## src/rtl/cpu_sequencer.sv

```systemverilog
// rtl/cpu_sequencer.sv - eight-phase instruction sequencer for a simple accumulator CPU
//
// Purpose: walks each instruction through phases P0..P7, decoding memory, PC,
// IR and accumulator control strobes from the current phase, the IR opcode and
// the ALU zero flag. It also counts retired instructions.
//
// Ports:
//   clk, rst_n          clock; asynchronous active-low reset
//   run                 start/resume request, honoured only in STOP or HALTED
//   opcode[2:0], zero   IR opcode field and accumulator-is-zero flag
//   sel, rd, ld_ir      address select (1 = PC), memory read, IR load
//   inc_pc, ld_pc       PC increment, PC load from IR address
//   ld_ac, wr, data_e   accumulator load, memory write, accumulator bus drive
//   halt, busy          halted indication, instruction cycle in progress
//   phase[2:0]          current phase index (0 when not busy)
//   instr_cnt[7:0]      retired-instruction count, wraps at 256
//
// Build option: define CPU_SEQUENCER_STEP_EN to return to STOP after every P7
// (single-step mode); by default execution is continuous until HLT.

module cpu_sequencer (
    input  logic       clk,
    input  logic       rst_n,
    input  logic       run,
    input  logic [2:0] opcode,
    input  logic       zero,
    output logic       sel,
    output logic       rd,
    output logic       ld_ir,
    output logic       inc_pc,
    output logic       ld_pc,
    output logic       ld_ac,
    output logic       wr,
    output logic       data_e,
    output logic       halt,
    output logic       busy,
    output logic [2:0] phase,
    output logic [7:0] instr_cnt
);

    localparam logic [2:0] OP_HLT = 3'd0;
    localparam logic [2:0] OP_SKZ = 3'd1;
    localparam logic [2:0] OP_ADD = 3'd2;
    localparam logic [2:0] OP_AND = 3'd3;
    localparam logic [2:0] OP_XOR = 3'd4;
    localparam logic [2:0] OP_LDA = 3'd5;
    localparam logic [2:0] OP_STO = 3'd6;
    localparam logic [2:0] OP_JMP = 3'd7;

    typedef enum logic [3:0] {
        S_STOP   = 4'd0,
        S_P0     = 4'd1,
        S_P1     = 4'd2,
        S_P2     = 4'd3,
        S_P3     = 4'd4,
        S_P4     = 4'd5,
        S_P5     = 4'd6,
        S_P6     = 4'd7,
        S_P7     = 4'd8,
        S_HALTED = 4'd9
    } state_t;

    state_t     state_q, state_d;
    logic [7:0] cnt_q, cnt_d;
    logic       alu_op;
    logic       is_hlt;

    assign alu_op = (opcode == OP_ADD) || (opcode == OP_AND) ||
                    (opcode == OP_XOR) || (opcode == OP_LDA);
    assign is_hlt = (opcode == OP_HLT);

    always_ff @(posedge clk or negedge rst_n) begin
        if (!rst_n) begin
            state_q <= S_STOP;
            cnt_q   <= 8'd0;
        end else begin
            state_q <= state_d;
            cnt_q   <= cnt_d;
        end
    end

    always_comb begin
        state_d = state_q;
        cnt_d   = cnt_q;
        sel     = 1'b0;
        rd      = 1'b0;
        ld_ir   = 1'b0;
        inc_pc  = 1'b0;
        ld_pc   = 1'b0;
        ld_ac   = 1'b0;
        wr      = 1'b0;
        data_e  = 1'b0;
        halt    = 1'b0;
        busy    = 1'b1;
        phase   = 3'd0;

        case (state_q)
            S_STOP: begin
                busy = 1'b0;
                if (run) state_d = S_P0;
            end
            S_P0: begin
                phase   = 3'd0;
                sel     = 1'b1;
                state_d = S_P1;
            end
            S_P1: begin
                phase   = 3'd1;
                sel     = 1'b1;
                rd      = 1'b1;
                state_d = S_P2;
            end
            S_P2: begin
                phase   = 3'd2;
                sel     = 1'b1;
                rd      = 1'b1;
                ld_ir   = 1'b1;
                state_d = S_P3;
            end
            S_P3: begin
                phase   = 3'd3;
                sel     = 1'b1;
                rd      = 1'b1;
                ld_ir   = 1'b1;
                state_d = S_P4;
            end
            S_P4: begin
                phase  = 3'd4;
                inc_pc = 1'b1;
                halt   = is_hlt;
                // A halting instruction retires here since it never reaches P7.
                if (is_hlt) begin
                    state_d = S_HALTED;
                    cnt_d   = cnt_q + 8'd1;
                end else begin
                    state_d = S_P5;
                end
            end
            S_P5: begin
                phase   = 3'd5;
                rd      = alu_op;
                state_d = S_P6;
            end
            S_P6: begin
                phase   = 3'd6;
                rd      = alu_op;
                // zero is looked at only here: the second increment skips the next word.
                inc_pc  = (opcode == OP_SKZ) && zero;
                ld_pc   = (opcode == OP_JMP);
                data_e  = (opcode == OP_STO);
                state_d = S_P7;
            end
            S_P7: begin
                phase  = 3'd7;
                rd     = alu_op;
                ld_ac  = alu_op;
                ld_pc  = (opcode == OP_JMP);
                wr     = (opcode == OP_STO);
                data_e = (opcode == OP_STO);
                cnt_d  = cnt_q + 8'd1;
`ifdef CPU_SEQUENCER_STEP_EN
                state_d = S_STOP;
`else
                state_d = S_P0;
`endif
            end
            S_HALTED: begin
                busy = 1'b0;
                halt = 1'b1;
                if (run) state_d = S_P0;
            end
            default: begin
                busy    = 1'b0;
                state_d = S_STOP;
            end
        endcase
    end

    assign instr_cnt = cnt_q;

endmodule

```

## config.mk

```make
export PLATFORM = ihp-sg13g2
export DESIGN_NAME = cpu_sequencer
export DESIGN_NICKNAME = d
export VERILOG_FILES = /design/src/rtl/cpu_sequencer.sv
export SDC_FILE = /design/constraint.sdc
export NUM_CORES = 1
export LEC_CHECK = 0
export ABC_AREA = 1
export BUFFER_PORTS_ARGS = -buffer_cell sg13g2_buf_1
export CELL_PAD_IN_SITES_DETAIL_PLACEMENT = 1
export CELL_PAD_IN_SITES_GLOBAL_PLACEMENT = 2
export CORE_UTILIZATION = 30
export CTS_BUF_LIST = sg13g2_buf_2 sg13g2_buf_4 sg13g2_buf_8
export DETAILED_ROUTE_END_ITERATION = 7
export MAX_ROUTING_LAYER = Metal4
export PLACE_DENSITY = 0.88
export SYNTH_ARGS = -nofsm -noshare
export SYNTH_HDL_FRONTEND = slang
export SYNTH_SLANG_ARGS = --single-unit
```

## constraint.sdc

```tcl
create_clock -name clk -period 1.15 [get_ports clk]
set_input_delay 0.23 -clock clk [delete_from_list [all_inputs] [get_ports clk]]
set_output_delay 0.23 -clock clk [all_outputs]
set_load 0.1 [all_outputs]
```

## ihp-sg13g2_excerpts/config.mk

```make
# From ihp-sg13g2/config.mk (excerpt)
# A value set with ?= is a default, which the design's own settings replace.
export DONT_USE_CELLS += \
sg13g2_lgcp_1 \
sg13g2_sighold \
sg13g2_slgcp_1 \
sg13g2_dfrbp_2
export IO_PLACER_V ?= Metal2
export IO_PLACER_H ?= Metal3
export MIN_ROUTING_LAYER    ?= Metal2
export MAX_ROUTING_LAYER    ?= Metal5
```

## ihp-sg13g2_excerpts/tech.lef

```lef
# From ihp-sg13g2/lef/sg13g2_tech.lef (excerpt)
LAYER Metal2
  TYPE ROUTING ;
  DIRECTION VERTICAL ;
  PITCH 0.48 ;
  WIDTH 0.20 ;
END Metal2
LAYER Metal3
  TYPE ROUTING ;
  DIRECTION HORIZONTAL ;
  PITCH 0.42 ;
  WIDTH 0.20 ;
END Metal3
LAYER Metal4
  TYPE ROUTING ;
  DIRECTION VERTICAL ;
  PITCH 0.48 ;
  WIDTH 0.20 ;
END Metal4
LAYER Metal5
  TYPE ROUTING ;
  DIRECTION HORIZONTAL ;
  PITCH 0.42 ;
  WIDTH 0.20 ;
END Metal5
# From ihp-sg13g2/lef/sg13g2_stdcell.lef (excerpt)
SITE CoreSite
  CLASS CORE ;
  SIZE 0.48 BY 3.78 ;
END CoreSite
```

## ihp-sg13g2_excerpts/setRC.tcl

```tcl
# From ihp-sg13g2/setRC.tcl (excerpt)
# kohm/um and pF/um, for estimates until the routed wires are extracted.
set_layer_rc -layer Metal2 -resistance 2.53519E-03 -capacitance 1.69121E-04
set_layer_rc -layer Metal3 -resistance 1.54329E-03 -capacitance 1.82832E-04
set_layer_rc -layer Metal4 -resistance 6.31424E-04 -capacitance 1.66454E-04
set_layer_rc -layer Metal5 -resistance 6.84051E-04 -capacitance 8.57431E-05
set_wire_rc -signal -resistance 2.07259E-03 -capacitance 1.73072E-04
set_wire_rc -clock -resistance 2.48603E-03 -capacitance 1.44812E-04
```

## ihp-sg13g2_excerpts/cells.lib

```liberty
/* An excerpt, not the whole library; the values are those that the flow read. Cells: for some kinds
   of gate, the type with the most total area after synthesis (run 1). Some cells of the worst setup
   path after synthesis (run 1) are included. Delay tables are given for some arcs of that path, cut
   to the rows and columns near its slews and loads. The other tables are samples, cut to their
   first index points. Everything else is left out. */
/* ihp-sg13g2/lib/sg13g2_stdcell_typ_1p20V_25C.lib */
library (sg13g2_stdcell_typ_1p20V_25C) {
  delay_model : table_lookup;
  capacitive_load_unit (1,pf);
  leakage_power_unit : "1pW";
  time_unit : "1ns";
  voltage_unit : "1V";
  nom_temperature : 25;
  nom_voltage : 1.2;
  operating_conditions (sg13g2_stdcell_typ_1p20V_25C) {
    process : 1;
    temperature : 25;
    voltage : 1.2;
  }
  lu_table_template (TIMING_DELAY_7x7ds1) {
    variable_1 : input_net_transition;
    variable_2 : total_output_net_capacitance;
  }
  power_lut_template (passive_POWER_7x1ds1) {
    variable_1 : input_transition_time;
  }
  cell (sg13g2_dfrbpq_1) {
    area : 48.9888;
    cell_leakage_power : 510.516;
    pin (Q) {
      direction : "output";
      function : "IQ";
      max_capacitance : 0.3;
      timing () {
        related_pin : "CLK";
        timing_sense : non_unate;
        timing_type : rising_edge;
        cell_fall (TIMING_DELAY_7x7ds1) {
          index_1 ("0.0186, 0.0966");
          index_2 ("0.001, 0.0234, 0.039");
          values ( \
            "0.154285, 0.209118, 0.243731", \
            "0.191894, 0.246853, 0.281603" \
          );
        }
      }
    }
    pin (CLK) {
      direction : "input";
      capacitance : 0.00276968;
      internal_power () {
        rise_power (passive_POWER_7x1ds1) {
          index_1 ("0.0186, 0.0966, 0.174");
          values ( \
            "0.0110468, 0.0106605, 0.0106869" \
          );
        }
      }
    }
    pin (D) {
      direction : "input";
      capacitance : 0.00141962;
    }
    pin (RESET_B) {
      direction : "input";
      capacitance : 0.00508666;
    }
    ff (IQ,IQN) {
      clear : "RESET_B'";
      clocked_on : "CLK";
      next_state : "D";
    }
  }
  cell (sg13g2_inv_1) {
    area : 5.4432;
    cell_leakage_power : 63.0032;
    pin (Y) {
      direction : "output";
      function : "!(A)";
      max_capacitance : 0.3;
      timing () {
        related_pin : "A";
        timing_sense : negative_unate;
        timing_type : combinational;
        cell_fall (TIMING_DELAY_7x7ds1) {
          index_1 ("0.0966, 0.174, 0.3294, 0.6408, 1.263");
          index_2 ("0.001, 0.0234, 0.039");
          values ( \
            "0.0396842, 0.11785, 0.155482", \
            "0.0504068, 0.151895, 0.196172", \
            "0.0639681, 0.20284, 0.259958", \
            "0.0825663, 0.278092, 0.355484", \
            "0.10692, 0.382434, 0.493138" \
          );
        }
      }
    }
    pin (A) {
      direction : "input";
      capacitance : 0.00286745;
    }
  }
  cell (sg13g2_nand2_1) {
    area : 7.2576;
    pin (Y) {
      direction : "output";
      function : "!(A*B)";
      max_capacitance : 0.3;
      timing () {
        related_pin : "A";
        timing_sense : negative_unate;
        timing_type : combinational;
        cell_rise (TIMING_DELAY_7x7ds1) {
          index_1 ("0.0966, 0.174");
          index_2 ("0.0648, 0.108");
          values ( \
            "0.246105, 0.365471", \
            "0.287968, 0.407899" \
          );
        }
      }
    }
    pin (A) {
      direction : "input";
      capacitance : 0.00288593;
    }
    pin (B) {
      direction : "input";
      capacitance : 0.00297812;
    }
  }
  cell (sg13g2_nand3_1) {
    area : 9.072;
    cell_leakage_power : 87.1848;
    pin (Y) {
      direction : "output";
      function : "!(A*B*C)";
      max_capacitance : 0.3;
    }
    pin (A) {
      direction : "input";
      capacitance : 0.00287977;
    }
    pin (B) {
      direction : "input";
      capacitance : 0.00300949;
    }
    pin (C) {
      direction : "input";
      capacitance : 0.00297917;
    }
  }
  cell (sg13g2_nor2_1) {
    area : 7.2576;
    pin (Y) {
      direction : "output";
      function : "!(A+B)";
      max_capacitance : 0.3;
      timing () {
        related_pin : "A";
        timing_sense : negative_unate;
        timing_type : combinational;
        cell_rise (TIMING_DELAY_7x7ds1) {
          index_1 ("0.0186, 0.0966");
          index_2 ("0.001, 0.0234");
          values ( \
            "0.0419479, 0.172917", \
            "0.0656106, 0.20404" \
          );
        }
      }
    }
    pin (A) {
      direction : "input";
      capacitance : 0.00304068;
    }
    pin (B) {
      direction : "input";
      capacitance : 0.00291906;
    }
  }
  cell (sg13g2_o21ai_1) {
    area : 9.072;
    pin (Y) {
      direction : "output";
      function : "!((A1+A2)*B1)";
      max_capacitance : 0.3;
      timing () {
        related_pin : "A2";
        timing_sense : negative_unate;
        timing_type : combinational;
        cell_rise (TIMING_DELAY_7x7ds1) {
          index_1 ("0.0186, 0.0966");
          index_2 ("0.039, 0.0648, 0.108, 0.18");
          values ( \
            "0.323736, 0.501108, 0.797254, 1.29094", \
            "0.359716, 0.537206, 0.834034, 1.32767" \
          );
        }
      }
    }
    pin (A1) {
      direction : "input";
      capacitance : 0.00337155;
    }
    pin (A2) {
      direction : "input";
      capacitance : 0.0033406;
    }
    pin (B1) {
      direction : "input";
      capacitance : 0.00320963;
    }
  }
}
```

Use of the excerpt's cells after synthesis (run 1)
- cells by type (cell ; number ; area of all instances (um2)):
    dfrbpq_1 ; 12 ; 587.9
    nand3_1 ; 13 ; 117.9
    nand2_1 ; 13 ; 94.3
    inv_1 ; 16 ; 87.1
    nor2_1 ; 8 ; 58.1
    o21ai_1 ; 3 ; 27.2
    other types (12) ; 31 ; 333.8
    all cells ; 96 ; 1306.3

Cell delays on the worst setup path before layout (run 1)
Ideal clock, no wire load.
- path type: reg2out
- launch clock arrival: 0.0000 ns
- arc by arc (cell ; pins ; edge in and out ; input slew (ns) ; load (pF) ; cell delay (ns)):
    dfrbpq_1 ; CLK to Q ; rise to fall ; 0.0000 ; 0.0141 ; 0.1773
    nor2_1 ; A to Y ; fall to rise ; 0.0520 ; 0.0150 ; 0.1358
    inv_1 ; A to Y ; rise to fall ; 0.1420 ; 0.0063 ; 0.0677
    o21ai_1 ; A2 to Y ; fall to rise ; 0.0478 ; 0.1029 ; 0.7762
    inv_1 ; A to Y ; rise to fall ; 1.0186 ; 0.0057 ; 0.1486
    nand2_1 ; A to Y ; fall to rise ; 0.1421 ; 0.1000 ; 0.3682
- arrival: 1.6739 ns
- data required time: 0.9200 ns
- setup slack: -0.7539 ns

==> results.ini, run 1 <==
[status]
status=finished, violations left
violations=negative setup slack

[worst_setup_path]
path_class=reg2out
cp_common_cell=nand2_2
end_kind=output pin
r2r_slack_ps=-10
startpoint_type=flop
crit_family=simple AND/OR/NAND/NOR gates
cp_num_buf_inv=2
critical_path_required_ps=920
crit_slowest_cell=dfrbpq_2
cp_cell_sequence=nor2_2 -> buf_1 -> a21oi_2 -> nand2_2 -> nand2_2 -> nand3_1 -> buf_8
cp_slowest_stage_delay_ps=230
cp_max_fo=3
cp.arrival_ps=1010

[placement]
post-dp-hpwl_mm=2.56
post-place-cells=127
place_congestion=0.634
port_buffers=27
dp_slack_ps=40.6

[floorplan]
dieWidth_um=101
rows=17
boundaryPins=28
fp.dieArea_um2=10200
design.core.area_um2=4190
die_y_um=101
start_util_pct=31.1
taps=0

[flow_run]
drv_cap=0

[cts]
clk_pin_slew_ps=70
cts_buffers=3
worstSkewPairLatency_ps=170
h-tree-depth=1
cts_tree=built
clock_path_buffers=2
cts.sinks=12
cts_root_buf=buf_2

[route]
wirelength_mm=3.48
drtIter0Drc=29
first_pass_iters=4
vias_per_cell=5.16
drc_errors=0
wl_per_cell_um=22.9
drtAntennaViolNets=0
route.vias.total=785

[synth]
synth.most_common_cell=inv_1
yosys_warnings=1
synth-seq-cells=12
seq_area_frac_synth_pct=45.0
yosysTopAreaCellShare_pct=45.0
synth.area.top_cells=dfrbpq_1 (45%), nand3_1 (9.0%), nand2_1 (7.2%)
synth_top_area_cell=dfrbpq_1
synthFlopType=dfrbpq_1
postSynthCellCount=96
synth_area_um2=1310
synth_nets=103
synth_common_cells=inv_1 (16), nand2_1 (13), nand3_1 (13)
synthDistinctLibCells=18
syn_avg_cell_area_um2=13.6

[cells_and_area]
fin_nets=160
fin_cells=152
antenna_cells=0
drive_gt1_share_pct=44.7
syn2layout_area_growth_pct=59.9

[timing]
post-route-period-util_pct=108
fin_skew_ps=5.15
fin_hold_ws_ps=289
rsz0062_at_grt=yes
drv_slew=0
max_freq_mhz=808
setup_tns_ps=-644
layout_setup_ws_ps=-87.0
relSlewSlack_pct=91.3
drv_fanout=0
final.min_clock_period_ps=1240
hold_viol_final=0
setup_viol=10
tightest_slew_ps=219

[power_and_ir_drop]
vdd_ir_drop_max_v=0.0137
leakagePower_uw=0.131
p_per_area_nw_per_um2=1610
total_power_uw=3360

[grt]
grt_pass1_vias=798
gr-total-overflow=0
grt_max_degree=9
grt_pass1_wl_mm=5.31
antenna_found_initial=0
grtUsageTotal_pct=6.53

[worst_hold_path]
worstHoldPathType=reg2reg

==> layer usage <==
metal | wire length, um | vias up | track usage [%] | part of all wire, %
Metal4 | 28 | 0 | 0 | 0.80
Metal2 | 1970 | 347 | 12.5 | 56
Metal5 | 0 | - | - | 0
Metal3 | 1490 | 8 | 6.91 | 43
Metal1 | - | 430 | - | -
==> stage by stage <==
step,utilization (%),instance area (um2)
2_1_floorplan,-,1380
3_3_place_gp,43.7,1830
3_5_place_dp,43.7,1830
4_1_cts,46.9,1970
5_1_grt,49.8,2090
6_report,49.8,2090
==> layout make-up <==
class / instances / area (um2)
clock buffers: 4 / 36.3
fillers: 321 / 2110
inverters: 17 / 109
multi-input cells: 67 / 695
flip-flops and latches: 12 / 595
repair buffers: 52 / 653
==> cells by family (layout without fill, tap and decap cells) <==
family / Yosys count / after routing / synth area share (%)
flip-flops: 12 / 12 / 45.0
XOR/XNOR: 5 / 5 / 5.56
buffers and inverters: 17 / 73 / 7.50
AND/OR/NAND/NOR: 53 / 53 / 35.6
AO/OA/AOI/OAI: 9 / 9 / 6.39
==> flip-flops by register name, summed over array words and instances, names as in the netlist <==
name	cells
instr_cnt	8
state_q	4
==> worst paths after layout <==
check | startpoint | end | cells after the start
worst max register to register | state_q[3] | instr_cnt[6] | 9
min in group asynchronous | rst_n | instr_cnt[3] | 1
worst min register to register | instr_cnt[7] | instr_cnt[7] | 1
worst max-delay path | state_q[1] | rd | 7
max in group asynchronous | rst_n | instr_cnt[1] | 2
worst min-delay path | instr_cnt[7] | instr_cnt[7] | 1
==> power by group <==
part           switching (uW)  internal, uW  total [uW]
sequential               92.5           763         856
clock                    85.3          68.7         154
combinational            1560           798        2350
total                    1730          1630        3360
==> placed cells by master, fill, tap and decap left out <==
master,count
a21oi_2,1
nand3_1,13
xor2_1,1
xnor2_1,4
buf_2,17
inv_1,10
inv_2,6
nand2b_1,1
nand2_1,6
nor2_1,3
a21oi_1,4
nand3b_1,1
inv_4,1
dfrbpq_1,8
buf_4,1
buf_1,23
dfrbpq_2,4
nor2b_1,5
nor2_2,6
o21ai_1,3
buf_8,15
a22oi_1,1
nor3_1,1
nor3_2,4
nand2_2,12
nor2b_2,1
==> what timing repair did <==
item / 4_1_cts / 5_1_grt
hold buffers: 0 / 0
resized for setup: 3 / 11
cloned: 0 / 0
hold endpoints to repair: 0 / 0
setup buffers: 11 / 10
pin swaps: 5 / 8
setup endpoints to repair: 13 / 19
Note: power is estimated with default switching activity, not from simulation.
==> run 2: changes to the inputs <==
--- a/config.mk
+++ b/config.mk
@@ -12,7 +12,6 @@
 export CORE_UTILIZATION = 30
 export CTS_BUF_LIST = sg13g2_buf_2 sg13g2_buf_4 sg13g2_buf_8
 export DETAILED_ROUTE_END_ITERATION = 7
-export MAX_ROUTING_LAYER = Metal4
 export PLACE_DENSITY = 0.88
 export SYNTH_ARGS = -nofsm -noshare
 export SYNTH_HDL_FRONTEND = slang
==> run 2 against run 1 <==
Compared with the run above:
- the flow still finishes with violations (negative setup slack)
- utilization is 0.69 points lower
- global-route usage decreased by 1.9 points
- worst setup slack improved by 18 ps
- flip-flop and latch count stayed put
- highest routed layer unchanged
- register-to-register slack barely moved
- clock power about the same
- critical path depth unchanged
- count of clock-buffer cells in the layout unchanged
- maximum frequency increased by 1.5%
==> results.ini, run 2 (synthesized netlist as in run 1, its figures left out) <==
[route]
metal3_length_mm=1.51  ; was 1.49 mm
wl_per_cell_um=22.7  ; was 22.9 um
vias_per_cell=5.20  ; was 5.16
wl_metal4_um=38  ; was 28 um
drc_errors=0  ; unchanged
wl_metal2_mm=1.92  ; was 1.97 mm
route.vias.total=795  ; was 785
first_pass_iters=4  ; unchanged
drtAntennaViolNets=0  ; unchanged
wirelength_mm=3.47  ; was 3.48 mm
drtIter0Drc=39  ; was 29

[cts]
h-tree-depth=1  ; unchanged
cts_root_buf=buf_2  ; unchanged
cts_tree=built  ; unchanged
clock_path_buffers=2  ; unchanged
cts_buffers=3  ; unchanged
cts.sinks=12  ; unchanged
clk_pin_slew_ps=70  ; about the same
cts_hold_buffers=0  ; unchanged
worstSkewPairLatency_ps=170  ; about the same

[cells_and_area]
layout_commonest_cell=buf_1  ; unchanged
syn2layout_area_growth_pct=57.6  ; was 59.9%
num-fill-cells=325  ; was 321
largest_reg_flops=8  ; unchanged
antenna_cells=0  ; unchanged
regArea_um2=595  ; unchanged
multi_input_area_um2=691  ; was 695 um2
fin_nets=161  ; was 160
drive_gt1_share_pct=42.5  ; was 44.7%
layout_common_cells=buf_1 (25), buf_2 (18), nand3_1 (13), buf_8 (13), inv_1 (11)  ; was buf_1 (23), buf_2 (17), buf_8 (15)

[timing]
setup_viol=11  ; was 10
drv_fanout=0  ; unchanged
setup_tns_ps=-411  ; was -644 ps
hold_viol_final=0  ; unchanged
rsz0062_at_grt=yes  ; unchanged
post-route-period-util_pct=106  ; was 108%
layout_setup_ws_ps=-69.2  ; was -87.0 ps
drv_slew=0  ; unchanged
fin_skew_ps=4.70  ; was 5.15 ps
max_freq_mhz=820  ; was 808 MHz
relSlewSlack_pct=91.3  ; unchanged
tightest_slew_ps=219  ; unchanged
final.min_clock_period_ps=1220  ; was 1240 ps

[placement]
post-dp-hpwl_mm=2.56  ; unchanged
place_congestion=0.510  ; was 0.634
port_buffers=27  ; unchanged

[floorplan]
fp.dieArea_um2=10200  ; unchanged
die_y_um=101  ; unchanged
taps=0  ; unchanged
boundaryPins=28  ; unchanged
dieWidth_um=101  ; unchanged
rows=17  ; unchanged
design.core.area_um2=4190  ; unchanged
start_util_pct=31.1  ; unchanged

[grt]
grt_max_degree=9  ; unchanged
antenna_found_initial=0  ; unchanged
metal3_usage_pct=6.95  ; was 6.91%
grt_pass1_wl_mm=5.29  ; was 5.31 mm
grt-busiest-layer=Metal2  ; unchanged
grtUsageTotal_pct=4.66  ; was 6.53%
grt_pass1_vias=796  ; was 798
globalRoutemetal2Util_pct=12.5  ; about the same
use_metal4_pct=0  ; unchanged
gr-total-overflow=0  ; unchanged

[worst_setup_path]
cp_max_fo=4  ; was 3
end_kind=output pin  ; unchanged
path_class=reg2out  ; unchanged
cp.arrival_ps=990  ; was 1010 ps
critical_path_required_ps=920  ; about the same
startpoint_type=flop  ; unchanged

[status]
status=finished, violations left  ; unchanged
violations=negative setup slack  ; unchanged

[power_and_ir_drop]
p_per_area_nw_per_um2=1620  ; was 1610 nW/um2
leakagePower_uw=0.131  ; about the same
total_power_uw=3340  ; was 3360 uW
vdd_ir_drop_max_v=0.0145  ; was 0.0137 V

[flow_run]
drv_cap=0  ; unchanged

[worst_hold_path]
worstHoldPathType=in2reg  ; was reg2reg

-- run 2: cell types whose count changed in the layout (fill, tap and decap cells not counted) --
cell | before | now
buf_8 | 15 | 13
nand2_1 | 6 | 8
inv_2 | 6 | 5
buf_2 | 17 | 18
buf_1 | 23 | 25
nor2_1 | 3 | 2
inv_1 | 10 | 11
nor2_2 | 6 | 7
nand2_2 | 12 | 10
-- run 2: cell type report --
type | count | share of cell area, %
Multi-Input combinational cell | 67 | 33.6
Timing Repair Buffer | 53 | 30.6
Sequential cell | 12 | 28.9
Inverter | 17 | 5.20
Clock buffer | 4 | 1.76
-- run 2: critical path, cell delays in order (launching register included) --
cell,delay (ps)
dfrbpq_2,210
inv_4,30
nand2_2,80
nor2_2,80
buf_2,100
inv_2,40
o21ai_1,130
buf_8,150
-- run 2: worst paths after layout --
| kind | slack [ps] | end | startpoint | cells after the start |
|---|---|---|---|---|
| max in group asynchronous | 610 | instr_cnt[1] | rst_n | 2 |
| min | 290 | state_q[3] | run | 4 |
| min in group asynchronous | 330 | instr_cnt[3] | rst_n | 1 |
| max | -70 | inc_pc | state_q[3] | 7 |
| max reg2reg | 0 | instr_cnt[6] | state_q[1] | 9 |
| min reg2reg | 290 | instr_cnt[7] | instr_cnt[7] | 1 |
-- run 2: layer usage --
metal   up-vias  part of all wire (%)
Metal2      357                    55
Metal4        0                   1.1
Metal3        8                    44
Metal1      430                     -
Metal5        -                     0
-- run 2: where the power goes --
group	switching, uW	total (uW)	internal (uW)
Clock	86.4	155	68.7
Combinational	1550	2330	776
Sequential	88.5	851	763
Total	1730	3340	1610
-- run 2: stage by stage --
| step | worst slack (ps) | util [%] | hold slack, ps | instances | area, um2 |
|---|---|---|---|---|---|
| 3_3_place_gp | 24.6 | 43.7 | 269 | 127 | 1830 |
| 4_1_cts | -78.0 | 46.9 | 285 | 142 | 1970 |
| 5_1_grt | -188 | 49.1 | 307 | 153 | 2060 |
| 6_report | -69.2 | 49.1 | 289 | 153 | 2060 |
| 2_1_floorplan | -585 | - | 327 | 96 | 1380 |
| 3_5_place_dp | 40.6 | 43.7 | 273 | 127 | 1830 |
-- run 2: repair_timing --
action	4_1_cts	5_1_grt
setup buffers	11	11
gates cloned	0	0
resized for setup	3	6
endpoints found under the setup margin	13	19
pin swaps	5	7
==> run 3: changes to the inputs <==
--- a/config.mk
+++ b/config.mk
@@ -9,10 +9,9 @@
 export BUFFER_PORTS_ARGS = -buffer_cell sg13g2_buf_1
 export CELL_PAD_IN_SITES_DETAIL_PLACEMENT = 1
 export CELL_PAD_IN_SITES_GLOBAL_PLACEMENT = 2
-export CORE_UTILIZATION = 30
-export CTS_BUF_LIST = sg13g2_buf_2 sg13g2_buf_4 sg13g2_buf_8
+export CORE_UTILIZATION = 29
 export DETAILED_ROUTE_END_ITERATION = 7
-export PLACE_DENSITY = 0.88
+export PLACE_DENSITY = 0.86
 export SYNTH_ARGS = -nofsm -noshare
 export SYNTH_HDL_FRONTEND = slang
 export SYNTH_SLANG_ARGS = --single-unit
==> run 3 against run 2 <==
Compared with the run above:
- the run still ends with negative setup slack unresolved
- total power increased by 7.0%
- flip-flop and latch count stayed put
- count of clock-buffer cells in the layout shrank 1
- critical path depth is 1 higher
- worst setup slack got worse by 45 ps
- sequential share of layout area decreased by 1.8 points
- clock skew down 1.0 ps
- die area up 2.2%
- hold slack got worse by 5.0 ps
- critical endpoint is now sel
- highest routed layer unchanged
==> results.ini, run 3 (synthesized netlist as in run 1, its figures left out) <==
[worst_setup_path]
end_kind=output pin  ; unchanged
r2r_slack_ps=-50  ; was 0 ps
cp.arrival_ps=1030  ; was 990 ps
critical_path_required_ps=920  ; about the same
r2r-start=state_q[1]  ; unchanged
r2r-end=instr_cnt[6]  ; unchanged
cp_max_fo=5  ; was 4
startpoint_type=flop  ; unchanged
path_class=reg2out  ; unchanged
r2r_cells=10  ; was 9

[floorplan]
die_y_um=102  ; was 101 um
boundaryPins=28  ; unchanged
dieWidth_um=102  ; was 101 um
start_util_pct=30.5  ; was 31.1%
taps=0  ; unchanged
rows=17  ; unchanged
fp.dieArea_um2=10400  ; was 10200 um2
design.core.area_um2=4290  ; was 4190 um2

[grt]
grt_max_degree=9  ; unchanged
grtUsageTotal_pct=5.09  ; was 4.66%
antenna_found_initial=0  ; unchanged
gr-total-overflow=0  ; unchanged
grt_pass1_vias=860  ; was 796
grt_pass1_wl_mm=5.80  ; was 5.29 mm

[worst_hold_path]
worstHoldPathType=in2reg  ; unchanged
min_path_cells=4  ; unchanged
min_to=state_q[3]  ; unchanged
min_from=run  ; unchanged

[power_and_ir_drop]
vdd_ir_drop_max_v=0.0143  ; was 0.0145 V
p_per_area_nw_per_um2=1630  ; was 1620 nW/um2
leakagePower_uw=0.130  ; was 0.131 uW
total_power_uw=3570  ; was 3340 uW

[route]
wl_metal2_mm=2.30  ; was 1.92 mm
drtIter0Drc=50  ; was 39
wirelength_mm=3.88  ; was 3.47 mm
drtAntennaViolNets=0  ; unchanged
vias_per_cell=5.14  ; was 5.20
drc_errors=0  ; unchanged
wl_per_cell_um=24.4  ; was 22.7 um
metal3_length_mm=1.56  ; was 1.51 mm
wl_metal4_um=15  ; was 38 um
top_layer=Metal4  ; unchanged
route.vias.total=818  ; was 795
first_pass_iters=4  ; unchanged

[flow_run]
drv_cap=0  ; unchanged

[timing]
final.min_clock_period_ps=1260  ; was 1220 ps
layout_setup_ws_ps=-114  ; was -69.2 ps
drv_slew=0  ; unchanged
rsz0062_at_grt=yes  ; unchanged
setup_viol=19  ; was 11
fin_skew_ps=3.69  ; was 4.70 ps
tightest_slew_ps=235  ; was 219 ps
post-route-period-util_pct=110  ; was 106%
relSlewSlack_pct=90.6  ; was 91.3%
drv_fanout=0  ; unchanged
fin_hold_ws_ps=284  ; was 289 ps
max_freq_mhz=791  ; was 820 MHz
hold_viol_final=0  ; unchanged

[placement]
post-dp-hpwl_mm=2.70  ; was 2.56 mm
placed_cell_area_um2=1830  ; unchanged
place_congestion=0.507  ; was 0.510
dp_slack_ps=50.3  ; was 40.6 ps
port_buffers=27  ; unchanged

[cts]
cts_root_buf=buf_2  ; unchanged
h-tree-depth=1  ; unchanged
clock_path_buffers=2  ; unchanged
cts_buffers=3  ; unchanged
cts_hold_buffers=0  ; unchanged
worstSkewPairLatency_ps=170  ; about the same
cts.sinks=12  ; unchanged
clk_pin_slew_ps=70  ; about the same
cts_tree=built  ; unchanged

[cells_and_area]
finish.instance_area_um2=2190  ; was 2060 um2
antenna_cells=0  ; unchanged
multi_input_area_um2=709  ; was 691 um2
regArea_um2=595  ; unchanged
num-fill-cells=327  ; was 325
syn2layout_area_growth_pct=67.9  ; was 57.6%
drive_gt1_share_pct=44.0  ; was 42.5%
layout_common_cells=buf_1 (31), buf_2 (17), nand3_1 (13), buf_8 (13), nand2_2 (12)  ; was buf_1 (25), buf_2 (18), nand3_1 (13), buf_8 (13), inv_1 (11)
layout_commonest_cell=buf_1  ; unchanged
fin_nets=168  ; was 161
finish.utilization_pct=51.2  ; was 49.1%
largest_reg_flops=8  ; unchanged

[status]
violations=negative setup slack  ; unchanged
status=finished, violations left  ; unchanged

## run 3: cell count changes in the layout (fill, tap and decap cells not counted)
cell | previous run | this run
buf_1 | 25 | 31
a21oi_1 | 4 | 2
a21oi_2 | 1 | 3
buf_16 | 0 | 2
nand2_1 | 8 | 6
nand2_2 | 10 | 12
buf_2 | 18 | 17
buf_4 | 1 | 0
inv_1 | 11 | 10
inv_4 | 1 | 2
## run 3: metrics by stage
step                      cells  setup TNS (ps)
after global placement      127               0
after floorplan              96           -2280
after detailed placement    127               0
final                       159           -1170
after global routing        159           -2880
after CTS                   152            -417
## run 3: how the worst max path moves through the flow
| stage | startpoint | end | slack, ps | depth (start not counted) |
|---|---|---|---|---|
| 2_1_floorplan | state_q[2] | phase[1] | -590 | 5 |
| 3_3_place_gp | state_q[3] | rd | 20 | 8 |
| 3_5_place_dp | state_q[3] | busy | 50 | 8 |
| 4_1_cts | state_q[3] | busy | -80 | 8 |
| 5_1_grt | state_q[1] | inc_pc | -200 | 8 |
| 6_report | state_q[3] | sel | -110 | 8 |
## run 3: layout make-up
class                      instances  share of cell area (%)
clock buffer                       3                    1.24
multi-input combinational         67                    32.3
timing repair buffer              60                    34.2
sequential                        12                    27.1
inverter                          17                    5.13
## run 3: repair_timing
item | in CTS | in global routing
resized for setup | 10 | 10
endpoints found under the setup margin | 13 | 22
setup buffers | 22 | 11
pin swaps | 8 | 7
## run 3: layer usage
| metal | GRT usage, % | up-vias |
|---|---|---|
| Metal5 | 0 | - |
| Metal4 | 0 | 0 |
| Metal3 | 7.37 | 4 |
| Metal2 | 13.9 | 371 |
| Metal1 | - | 443 |
## run 3: critical path, stage by stage, from the launching register on
cell and delay [ps]:
dfrbpq_2 210, buf_1 70, buf_2 80, nor2_2 110
buf_1 110, a21oi_2 60, buf_1 80, inv_2 50
buf_16 90
## run 3: power breakdown
part / internal, uW / total (uW) / switching (uW)
combinational: 937 / 2580 / 1640
sequential: 763 / 855 / 92.0
clock: 52.4 / 137 / 84.2
